**src/rtl/cnt_sched_pkg.sv**
```systemverilog
// Shared definitions for the round-robin counter scheduler.
// Holds the scheduler FSM state type, the operation encoding and the default
// width constants. Modules use it through import cnt_sched_pkg::*.
package cnt_sched_pkg;

  // Default geometry of the scheduler
  localparam int NREQ_DEF = 3;
  localparam int W_DEF    = 5;
  localparam int PTRW_DEF = 2;

  // Operation encoding carried on each requester's op line
  localparam logic OP_INC = 1'b0;
  localparam logic OP_CLR = 1'b1;

  // Scheduler FSM states
  typedef enum logic [1:0] {
    ST_IDLE  = 2'd0,
    ST_GRANT = 2'd1,
    ST_DONE  = 2'd2
  } sched_state_e;

endpackage

```
**src/rtl/rr_pick.sv**
```systemverilog
// Combinational round-robin picker.
// Searches req starting at index ptr, moving upward modulo NREQ; the first
// set bit wins.
// Ports:
//   req        in  NREQ  request vector
//   ptr        in  PTRW  index where the search starts
//   win_onehot out NREQ  one-hot winner (zero when no request)
//   win_idx    out PTRW  index of the winner (zero when no request)
//   win_valid  out 1     at least one request was set
module rr_pick #(
  parameter int NREQ = 3,
  parameter int PTRW = 2
) (
  input  logic [NREQ-1:0] req,
  input  logic [PTRW-1:0] ptr,
  output logic [NREQ-1:0] win_onehot,
  output logic [PTRW-1:0] win_idx,
  output logic            win_valid
);

  int              cand;
  logic [PTRW-1:0] cand_idx;
  logic            take;

  // Walk the requesters in rotated order and keep only the first hit
  always_comb begin
    win_onehot = '0;
    win_idx    = '0;
    win_valid  = 1'b0;
    cand       = 0;
    cand_idx   = '0;
    take       = 1'b0;
    for (int off = 0; off < NREQ; off++) begin
      // ptr may exceed NREQ-1 when 2^PTRW > NREQ, so wrap explicitly
      cand                 = (int'(ptr) + off) % NREQ;
      cand_idx             = PTRW'(cand);
      take                 = ~win_valid & req[cand_idx];
      win_onehot[cand_idx] = win_onehot[cand_idx] | take;
      win_idx              = take ? cand_idx : win_idx;
      win_valid            = win_valid | take;
    end
  end

endmodule

```
**src/rtl/cnt_rr_sched.sv**
```systemverilog
// Round-robin scheduler in front of a shared wrapping event counter.
// Requesters ask for increment or clear through a req/ack handshake; one
// winner at a time walks IDLE -> GRANT -> DONE, so at most one op lands
// every three cycles. The counter is applied at the end of GRANT, ack is
// raised at the edge that leaves DONE, and x is cnt delayed by one cycle.
// Ports:
//   clk    in  1     clock, rising edge
//   rst    in  1     synchronous active-low reset
//   req    in  NREQ  per-requester request, held until ack
//   op     in  NREQ  per-requester op (0 increment, 1 clear), valid with req
//   freeze in  1     blocks new grants while sampled high in IDLE
//   gnt    out NREQ  one-hot grant, registered
//   ack    out NREQ  one-hot completion pulse, registered
//   cnt    out W     counter value, registered
//   x      out W     cnt delayed by one cycle
//   busy   out 1     high while the FSM is in GRANT or DONE
module cnt_rr_sched
  import cnt_sched_pkg::*;
#(
  parameter int NREQ = NREQ_DEF,
  parameter int W    = W_DEF,
  parameter int PTRW = PTRW_DEF
) (
  input  logic            clk,
  input  logic            rst,
  input  logic [NREQ-1:0] req,
  input  logic [NREQ-1:0] op,
  input  logic            freeze,
  output logic [NREQ-1:0] gnt,
  output logic [NREQ-1:0] ack,
  output logic [W-1:0]    cnt,
  output logic [W-1:0]    x,
  output logic            busy
);

  sched_state_e    state_q, state_d;
  logic [PTRW-1:0] ptr_q, ptr_d;
  logic [PTRW-1:0] win_q, win_d;
  logic [NREQ-1:0] sel_q, sel_d;
  logic            op_q, op_d;
  logic [NREQ-1:0] gnt_q, gnt_d;
  logic [NREQ-1:0] ack_q, ack_d;
  logic [W-1:0]    cnt_q, cnt_d;
  logic [W-1:0]    x_q, x_d;
  logic            busy_q, busy_d;

  logic [NREQ-1:0] pick_onehot;
  logic [PTRW-1:0] pick_idx;
  logic            pick_valid;

  rr_pick #(
    .NREQ (NREQ),
    .PTRW (PTRW)
  ) u_pick (
    .req        (req),
    .ptr        (ptr_q),
    .win_onehot (pick_onehot),
    .win_idx    (pick_idx),
    .win_valid  (pick_valid)
  );

  // Next-state logic for the FSM, grant/ack, counter and snapshot
  always_comb begin
    state_d = state_q;
    ptr_d   = ptr_q;
    win_d   = win_q;
    sel_d   = sel_q;
    op_d    = op_q;
    gnt_d   = gnt_q;
    ack_d   = '0;
    cnt_d   = cnt_q;
    x_d     = cnt_q;
    case (state_q)
      ST_IDLE: begin
        if (!freeze && pick_valid) begin
          state_d = ST_GRANT;
          gnt_d   = pick_onehot;
          sel_d   = pick_onehot;
          win_d   = pick_idx;
          // Latch the winner's op now; later op changes are ignored
          op_d    = |(op & pick_onehot);
        end else begin
          state_d = ST_IDLE;
          gnt_d   = '0;
        end
      end
      ST_GRANT: begin
        state_d = ST_DONE;
        gnt_d   = '0;
        ptr_d   = (win_q == PTRW'(NREQ - 1)) ? '0 : (win_q + PTRW'(1));
        if (op_q == OP_CLR) begin
          cnt_d = '0;
        end else begin
          cnt_d = cnt_q + W'(1);
        end
      end
      ST_DONE: begin
        // ack becomes visible on the edge that returns to IDLE
        state_d = ST_IDLE;
        gnt_d   = '0;
        ack_d   = sel_q;
      end
      default: begin
        state_d = ST_IDLE;
        gnt_d   = '0;
      end
    endcase
    busy_d = (state_d != ST_IDLE);
  end

  // State and output registers with synchronous active-low reset
  always_ff @(posedge clk) begin
    if (!rst) begin
      state_q <= ST_IDLE;
      ptr_q   <= '0;
      win_q   <= '0;
      sel_q   <= '0;
      op_q    <= 1'b0;
      gnt_q   <= '0;
      ack_q   <= '0;
      cnt_q   <= '0;
      x_q     <= '0;
      busy_q  <= 1'b0;
    end else begin
      state_q <= state_d;
      ptr_q   <= ptr_d;
      win_q   <= win_d;
      sel_q   <= sel_d;
      op_q    <= op_d;
      gnt_q   <= gnt_d;
      ack_q   <= ack_d;
      cnt_q   <= cnt_d;
      x_q     <= x_d;
      busy_q  <= busy_d;
    end
  end

  assign gnt  = gnt_q;
  assign ack  = ack_q;
  assign cnt  = cnt_q;
  assign x    = x_q;
  assign busy = busy_q;

endmodule

```
**config.mk**
```make
export PLATFORM = asap7
export DESIGN_NAME = cnt_rr_sched
export DESIGN_NICKNAME = d
export VERILOG_FILES = /design/src/rtl/cnt_sched_pkg.sv /design/src/rtl/rr_pick.sv /design/src/rtl/cnt_rr_sched.sv
export SDC_FILE = /design/constraint.sdc
export NUM_CORES = 1
export LEC_CHECK = 0
export BUFFER_PORTS_ARGS = -buffer_cell BUFx2_ASAP7_75t_R
export CAP_MARGIN = 25
export CORE_UTILIZATION = 30
export CORNER = TC
export CTS_CLUSTER_SIZE = 40
export DETAILED_ROUTE_END_ITERATION = 12
export REMOVE_ABC_BUFFERS = 1
export SYNTH_ARGS = -nofsm -noshare
export SYNTH_HDL_FRONTEND = slang
export SYNTH_HIERARCHICAL = 1
export SYNTH_MINIMUM_KEEP_SIZE = 0
export SYNTH_SLANG_ARGS = --single-unit
```
**constraint.sdc**
```tcl
# times in ps, capacitances in fF
create_clock -name clk -period 405 [get_ports clk]
set_input_delay 60.75 -clock clk [delete_from_list [all_inputs] [get_ports clk]]
set_output_delay 60.75 -clock clk [all_outputs]
set_load 1 [all_outputs]
```
==> flow_summary_export.csv, run 1 <==
group,metric,value,unit
critical_path,end_kind,"flip-flop",
sta,tightestPinTransition,96.7,ps
clocking,cts_resized,0,
final_layout,diodes,0,
routing,drt_pre_antenna_iters,2,
clocking,postCtsSetupRepairBufs,0,
synthesis,ys_types,25,
grt,grt_use_total,0.0381,
run_status,status,"finished, final reports clean",
clocking,path_clk_slew,46,ps
sta,slew_viol_final,0,
final_layout,areaGrowthSynthToFinish,21.7,%
sta,whs,42.6,ps
synthesis,yosys_warnings,33,
routing,ant_nets,0,
critical_path,crit_required,444,ps
placed_design,place.port_buffers,25,
grt,grt-ovfl-total,0,
clocking,htree_levels,1,
routing,wl_per_cell,1.27,um
synthesis,syn_area,15.6,um2
power_and_ir_drop,peakVddDrop,1.65,mV
floorplanning,start_util,0.310,
clocking,cts_buffers,3,
clocking,cts_buffer_depth,2,
critical_path,max_stage_delay,81,ps
synthesis,synthCells,120,
job,cap_violations,0,
sta,rsz0062_at_grt,"no",
placed_design,gp_congestion,0.483,
clocking,cts.sinks,27,
critical_path,cp_cell_sequence,"INVx2 > OR4x1 > NAND2x1 > OA211x2",
routing,wl,250,um
final_layout,drive_gt1_frac,0.421,
grt,use_m3,0.0779,
grt,use_m2,0.0664,
synthesis,async_reset_ff_frac,0,
routing,dr_wl_m3,128,um
synthesis,syn_area_per_cell,0.130,um2
power_and_ir_drop,powerDensity,7550,nW/um2
critical_path,worstPathArrival,277,ps
synthesis,yosys_most_used_dff,"DFFHQNx1",
final_layout,fillers,260,
clocking,ctsHoldBuffers,0,
final_layout,finalNetCount,155,
clocking,clkLatencyLatePin,51,ps
clocking,cts_root_buffer,"BUFx2",
floorplanning,dieWidth,9.22,um
grt,grt_pass1_vias,1013,
sta,finalSetupTns,0,ps
sta,min_period_over_period,0.589,
routing,vias,1009,
grt,grt_pass1_wl,412,um
critical_path,cp-start-kind,"flip-flop",
min_path,hold_class,"input port to flip-flop",
sta,hold_viol_final,0,
critical_path,crit_slowest_cell,"DFFHQNx1",
sta,period_minus_slack,239,ps
placed_design,place_hpwl,203,um
grt,gr-usage-m4,0.00761,
synthesis,synth_seq_cells,27,
grt,grt_max_degree,18,
floorplanning,io_pins,26,
floorplanning,num_rows,26,
floorplanning,die-area,85.0,um2
final_layout,final_common_cell,"BUFx2",
sta,fmax,4190,MHz
synthesis,ys_seq_area_frac,0.503,
routing,viasPerCell,5.12,
sta,fin_skew,5.14,ps
clocking,cts_tree,"built",
floorplanning,fp.dieH,9.22,um
floorplanning,core-area,50.4,um2
routing,wl_m4,9,um
sta,setup_viol,0,
critical_path,cp_max_fo,12,
sta,max-slew-margin-rel,0.698,
critical_path,critPathKind,"flip-flop to flip-flop",
routing,m2_length,87,um
power_and_ir_drop,p_leak,16.6,nW
grt,gr-max-usage-layer,"M3",
routing,route.detailed.drc,0,
routing,drt_iter0_drc,41,
final_layout,layout_common_cells,"BUFx2, DFFHQNx1, INVx1",
## report_power, final
group	internal [mW]	switching [mW]
Sequential	0.0827	0.00251
Clock	0.0181	0.0233
Combinational	0.00887	0.00839
## kinds of logic (layout without fill, tap and decap cells)
| logic type | count (synthesis) | count (layout) | synth area share |
|---|---|---|---|
| xor gates and xnor gates | 2 | 2 | 0.0214 |
| and+or+nand+nor | 40 | 40 | 0.230 |
| AOI/OAI and AO/OA | 18 | 18 | 0.136 |
| DFF | 27 | 27 | 0.503 |
| buffers and inverters | 33 | 58 | 0.109 |
## Yosys cell counts, types with 2 or more instances
cell / instances / area share
OR3x1: 4 / 0.022
INVx2: 3 / 0.011
DFFHQNx1: 27 / 0.50
NAND2x1: 8 / 0.045
OR4x1: 2 / 0.013
INVx1: 25 / 0.070
NOR2x1: 3 / 0.017
AND3x1: 6 / 0.034
BUFx2: 3 / 0.014
OA21x2: 4 / 0.026
OA211x2: 7 / 0.052
AND2x2: 13 / 0.073
AO21x1: 3 / 0.017
## worst max-delay path, delay by kind of cell, from the launching register on
| family | cells | cell delay, ps |
|---|---|---|
| and+or+nand+nor | 2 | 96 |
| AOI/OAI and AO/OA | 1 | 29 |
| buffers and inverters | 1 | 18 |
| DFF | 1 | 81 |
## stage by stage
stage | util | setup WS [ps] | power, mW | std cells | area, um2
2_1_floorplan | - | 181 | 0.101 | 116 | 15.3
3_3_place_gp | 0.369 | 151 | 0.106 | 193 | 18.6
3_5_place_dp | 0.369 | 147 | 0.106 | 193 | 18.6
4_1_cts | 0.378 | 166 | 0.145 | 197 | 19.0
5_1_grt | 0.378 | 155 | 0.148 | 197 | 19.0
6_report | 0.378 | 166 | 0.144 | 197 | 19.0
## area by class of cell
cell class                      count  area [um2]  area share
Sequential cell                    27        7.87       0.413
Multi-Input combinational cell     60        6.07       0.319
Tap cell                           52        1.52      0.0796
Timing Repair Buffer               25        1.82      0.0957
Clock buffer                        4       0.423      0.0222
Inverter                           29        1.34      0.0704
## state kept, by name (all words and copies together) (netlist names)
| signal | cells |
|---|---|
| cnt | 5 |
| x | 5 |
| ack | 3 |
| gnt | 3 |
| sel_q | 3 |
| ptr_q | 2 |
| state_q | 2 |
| win_q | 2 |
| busy | 1 |
| op_q | 1 |
## final timing paths
kind / from / slack (ps) / cells after the start / endpoint
max: state_q[1] / 166 / 4 / sel_q[1]
min: rst / 43 / 2 / x[4]
max reg2reg: state_q[1] / 166 / 4 / sel_q[1]
min reg2reg: sel_q[2] / 50 / 1 / ack[2]
## per-layer routing
metal / share of wire / vias up
M1: - / 427
M2: 0.35 / 517
M3: 0.51 / 42
M4: 0.036 / 23
M5: 0.10 / 0
M6: 0 / 0
M7: 0 / -
Note: power is estimated with default switching activity, not from simulation.
==> run 2: changes to the inputs <==
- clock period: 405 -> 240 ps (I/O delays scaled with it)
==> run 2 against run 1 <==
  * Via count down 2.9%
  * Sequential share of layout area shrank 0.22 points
  * Non-clock buffer count up 2
  * Clock-buffer cell count is the same
  * Clock power rose by 32%
  * Global-route usage fell by 0.12 points
  * Total power rose by 59%
  * Critical path depth grew 2
  * Largest cell class unchanged
==> flow_summary_export.csv, run 2 (synthesis results as in run 1) <==
group,metric,value,unit
run_status,status,"finished, final reports clean",
critical_path,cpMostUsedCell,"OA211x2",
sta,fmax,4320,MHz
floorplanning,io_pins,26,
sta,fin_skew,4.25,ps
clocking,postCtsSetupRepairBufs,0,
min_path,hold_class,"input port to flip-flop",
critical_path,crit_buf_inv,2,
sta,period_minus_slack,232,ps
critical_path,max_stage_delay,56,ps
job,cap_violations,0,
critical_path,worstPathArrival,286,ps
final_layout,final_common_cell,"BUFx2",
critical_path,end_kind,"flip-flop",
power_and_ir_drop,p_seq_frac,0.626,
floorplanning,start_util,0.310,
clocking,htree_levels,1,
routing,wl_per_cell,1.26,um
final_layout,areaGrowthSynthToFinish,22.4,%
floorplanning,dieWidth,9.22,um
power_and_ir_drop,swShare,0.245,
critical_path,crit_required,295,ps
critical_path,timing.rr.start,"ptr_q[1]",
sta,slew_viol_final,0,
critical_path,cp-start-kind,"flip-flop",
final_layout,multi_input_area,6.07,um2
grt,grt_pass1_wl,401,um
placed_design,gp_congestion,0.494,
critical_path,cp_max_fo,5,
power_and_ir_drop,p_leak,16.7,nW
min_path,hp-start,"rst",
floorplanning,fp.dieH,9.22,um
clocking,cts_resized,0,
power_and_ir_drop,p_switching,0.0562,mW
critical_path,r2r_slack,8,ps
sta,tightestPinTransition,54.2,ps
routing,drt_iter0_drc,35,
power_and_ir_drop,powerDensity,12000,nW/um2
clocking,cts.sinks,27,
grt,grt_max_degree,18,
clocking,cts_buffers,3,
power_and_ir_drop,p_comb_frac,0.135,
clocking,cts_buffer_depth,2,
routing,wl_m4,10,um
routing,drt_pre_antenna_iters,2,
routing,ant_nets,0,
critical_path,critPathKind,"flip-flop to flip-flop",
critical_path,r2r_end,"op_q",
floorplanning,core-area,50.4,um2
critical_path,cp_top_family,"compound AO/OA/AOI/OAI gates",
placed_design,place.port_buffers,25,
routing,dr_wl_m3,130,um
routing,m2_length,85,um
placed_design,place_hpwl,199,um
sta,min_period_over_period,0.965,
grt,grt-ovfl-total,0,
final_layout,diodes,0,
power_and_ir_drop,peakVddDrop,2.47,mV
sta,rsz0062_at_grt,"no",
floorplanning,die-area,85.0,um2
critical_path,crit_start,"ptr_q[1]",
sta,max-slew-margin-rel,0.831,
clocking,clkLatencyLatePin,50,ps
grt,grt_pass1_vias,986,
power_and_ir_drop,pwr-share-clk,0.239,
clocking,cts_tree,"built",
power_and_ir_drop,p_total,0.229,mW
power_and_ir_drop,internal_power,0.173,mW
critical_path,r2r_cells,6,
sta,finalSetupTns,0,ps
clocking,path_clk_slew,42,ps
final_layout,layout_common_cells,"BUFx2, DFFHQNx1, INVx1",
floorplanning,num_rows,26,
min_path,min_path_cells,2,
final_layout,drive_gt1_frac,0.429,
grt,grt_use_total,0.0369,
critical_path,cp_cell_sequence,"INVx1 > INVx3 > OR3x1 > OA211x2 > AO222x2 > OA211x2",
routing,vias,980,
min_path,holdPathEnd,"ptr_q[1]",
routing,route.detailed.drc,0,
clocking,ctsHoldBuffers,0,
sta,setup_viol,0,
final_layout,fillers,258,
sta,hold_viol_final,0,
final_layout,finalNetCount,157,
critical_path,crit_slowest_cell,"DFFHQNx1",
routing,wl,251,um
routing,viasPerCell,4.92,
final_layout,seq_area,7.87,um2
clocking,cts_root_buffer,"BUFx2",
run 2: power groups by stage:
| stage | logic (mW) | clock network (mW) | registers [mW] |
|---|---|---|---|
| floorplan | 0.0212 | 0 | 0.149 |
| global placement | 0.0305 | 0 | 0.150 |
| detailed placement | 0.0310 | 0 | 0.150 |
| CTS | 0.0312 | 0.0557 | 0.143 |
| global route | 0.0325 | 0.0594 | 0.144 |
| finish | 0.0309 | 0.0546 | 0.143 |
run 2: stage by stage:
| step | instances | hold slack, ps | setup WS (ps) | util | cell area (um2) |
|---|---|---|---|---|---|
| after floorplan | 116 | 39.1 | 15.8 | - | 15.3 |
| after global placement | 195 | 56.6 | 13.7 | 0.374 | 18.9 |
| after detailed placement | 195 | 56.5 | 9.96 | 0.374 | 18.9 |
| after CTS | 199 | 18.9 | 9.07 | 0.380 | 19.1 |
| after global routing | 199 | 17.5 | 5.43 | 0.380 | 19.1 |
| final | 199 | 19.0 | 8.45 | 0.380 | 19.1 |
run 2: worst max path at each step:
| stage | to | slack (ps) | cells past startpoint |
|---|---|---|---|
| floorplan | op_q | 16 | 6 |
| global placement | op_q | 14 | 6 |
| detailed placement | op_q | 10 | 6 |
| CTS | op_q | 9 | 6 |
| global route | op_q | 5 | 6 |
| finish | op_q | 8 | 6 |
run 2: routing by layer:
metal | track usage | part of all wire | vias to the layer above
M1 | - | - | 430
M2 | 0.0592 | 0.34 | 480
M3 | 0.0812 | 0.52 | 47
M4 | 0.00571 | 0.040 | 23
M5 | 0.0338 | 0.10 | 0
M6 | 0 | 0 | 0
M7 | 0 | 0 | -
run 2: layout make-up:
| cell class | instances | area share |
|---|---|---|
| flip-flops and latches | 27 | 0.411 |
| inverters | 29 | 0.0701 |
| multi-input cells | 60 | 0.317 |
| clock buffers | 4 | 0.0152 |
| well taps | 52 | 0.0792 |
| repair buffers | 27 | 0.107 |
==> run 3: changes to the inputs <==
- clock period: 240 -> 250 ps (I/O delays scaled with it)
==> run 3 against run 2 <==
  * Worst hold slack gained 0.72 ps
  * Cell count is the same
  * Critical path depth unchanged
  * Register-to-register slack better by 9 ps
  * Clock-buffer cell count stayed put
  * Largest cell class unchanged
==> flow_summary_export.csv, run 3 (synthesis results as in run 1) <==
group,metric,value,unit
run_status,status,"finished, final reports clean",
routing,wl_per_cell,1.22,um
routing,vias,991,
final_layout,final_common_cell,"BUFx2",
final_layout,stdcell_area,19.2,um2
placed_design,place_hpwl,195,um
final_layout,diodes,0,
clocking,cts_tree,"built",
sta,min_period_over_period,0.929,
grt,grt_use_total,0.0372,
sta,slew_viol_final,0,
sta,tightestPinTransition,55.2,ps
sta,setup_ws,17.7,ps
placed_design,gp_congestion,0.491,
sta,fmax,4300,MHz
floorplanning,dieWidth,9.22,um
floorplanning,io_pins,26,
sta,rsz0062_at_grt,"no",
critical_path,worstPathArrival,287,ps
placed_design,placed_cell_area,18.8,um2
final_layout,fillers,249,
grt,grt_pass1_vias,982,
sta,setup_viol,0,
sta,max-slew-margin-rel,0.828,
min_path,hold_class,"input port to flip-flop",
routing,ant_nets,0,
power_and_ir_drop,powerDensity,12100,nW/um2
routing,wl,243,um
floorplanning,fp.dieH,9.22,um
critical_path,end_kind,"flip-flop",
critical_path,crit_required,305,ps
floorplanning,die-area,85.0,um2
sta,hold_viol_final,0,
critical_path,r2r_cells,6,
clocking,cts_root_buffer,"BUFx2",
clocking,clkLatencyLatePin,51,ps
clocking,cts_resized,0,
clocking,cts_buffer_depth,2,
grt,grt_pass1_wl,401,um
grt,grt_max_degree,18,
power_and_ir_drop,p_leak,16.9,nW
clocking,cts.sinks,27,
sta,fin_skew,5.66,ps
routing,m2_length,87,um
clocking,cts_buffers,3,
clocking,htree_levels,1,
final_layout,areaGrowthSynthToFinish,22.8,%
floorplanning,start_util,0.310,
floorplanning,core-area,50.4,um2
routing,wl_m4,9,um
floorplanning,num_rows,26,
min_path,min_path_cells,2,
routing,route.detailed.drc,0,
critical_path,critPathKind,"flip-flop to flip-flop",
routing,dr_wl_m3,124,um
final_layout,drive_gt1_frac,0.429,
clocking,ctsHoldBuffers,0,
grt,grt-ovfl-total,0,
clocking,path_clk_slew,46,ps
placed_design,pre_cts_ws,18.3,ps
final_layout,finalNetCount,157,
power_and_ir_drop,peakVddDrop,2.59,mV
routing,drt_pre_antenna_iters,2,
routing,viasPerCell,4.98,
final_layout,layout_common_cells,"BUFx2, DFFHQNx1, INVx1",
clocking,postCtsSetupRepairBufs,0,
placed_design,place.port_buffers,25,
critical_path,cp-start-kind,"flip-flop",
routing,drt_iter0_drc,32,
job,cap_violations,0,
sta,period_minus_slack,232,ps
critical_path,cp_max_fo,5,
sta,finalSetupTns,0,ps
==> run 3: cell count changes in the layout (fill, tap and decap cells not counted) <==
cell    change
BUFx3       +1
BUFx6f      -1
BUFx2       -1
BUFx10      +1
==> run 3: layout make-up <==
| class | instances | area (um2) | share of cell area |
|---|---|---|---|
| Sequential cell | 27 | 7.87 | 0.410 |
| Multi-Input combinational cell | 60 | 6.07 | 0.316 |
| Timing Repair Buffer | 27 | 2.00 | 0.104 |
| Tap cell | 52 | 1.52 | 0.0789 |
| Inverter | 29 | 1.34 | 0.0698 |
| Clock buffer | 4 | 0.423 | 0.0220 |
==> run 3: where the power goes <==
| part | switching, mW | internal, mW | leakage (nW) | total (mW) |
|---|---|---|---|---|
| Sequential | 0.00375 | 0.134 | 5.98 | 0.138 |
| Clock | 0.0375 | 0.0292 | 0.512 | 0.0667 |
| Combinational | 0.0140 | 0.0150 | 10.4 | 0.0290 |
| Total | 0.0552 | 0.178 | 16.9 | 0.233 |
==> run 3: final timing paths <==
| kind | slack (ps) | from | endpoint |
|---|---|---|---|
| worst max-delay path | 18 | ptr_q[1] | op_q |
| worst min register to register | 55 | sel_q[0] | ack[0] |
| worst min-delay path | 20 | rst | x[4] |
| worst max register to register | 18 | ptr_q[1] | op_q |
==> run 3: per-layer routing <==
layer / vias up / GRT usage / part of all wire
M4: 24 / 0.00761 / 0.037
M7: - / 0 / 0
M3: 45 / 0.0761 / 0.51
M5: 0 / 0.0303 / 0.095
M1: 430 / - / -
M6: 0 / 0 / 0
M2: 492 / 0.0681 / 0.36
==> run 3: critical path, stage by stage (launching register included) <==
cell	delay, ps
DFFHQNx1	56
INVx1	27
INVx3	15
OR3x1	29
OA211x2	38
AO222x2	40
OA211x2	32
==> run 3: stage by stage <==
step | hold WS (ps) | power [mW] | instances | utilization
2_1_floorplan | 40.6 | 0.164 | 116 | -
3_3_place_gp | 56.5 | 0.172 | 195 | 0.373
3_5_place_dp | 56.3 | 0.173 | 195 | 0.373
4_1_cts | 19.3 | 0.235 | 199 | 0.381
5_1_grt | 17.2 | 0.241 | 199 | 0.381
6_report | 19.7 | 0.233 | 199 | 0.381
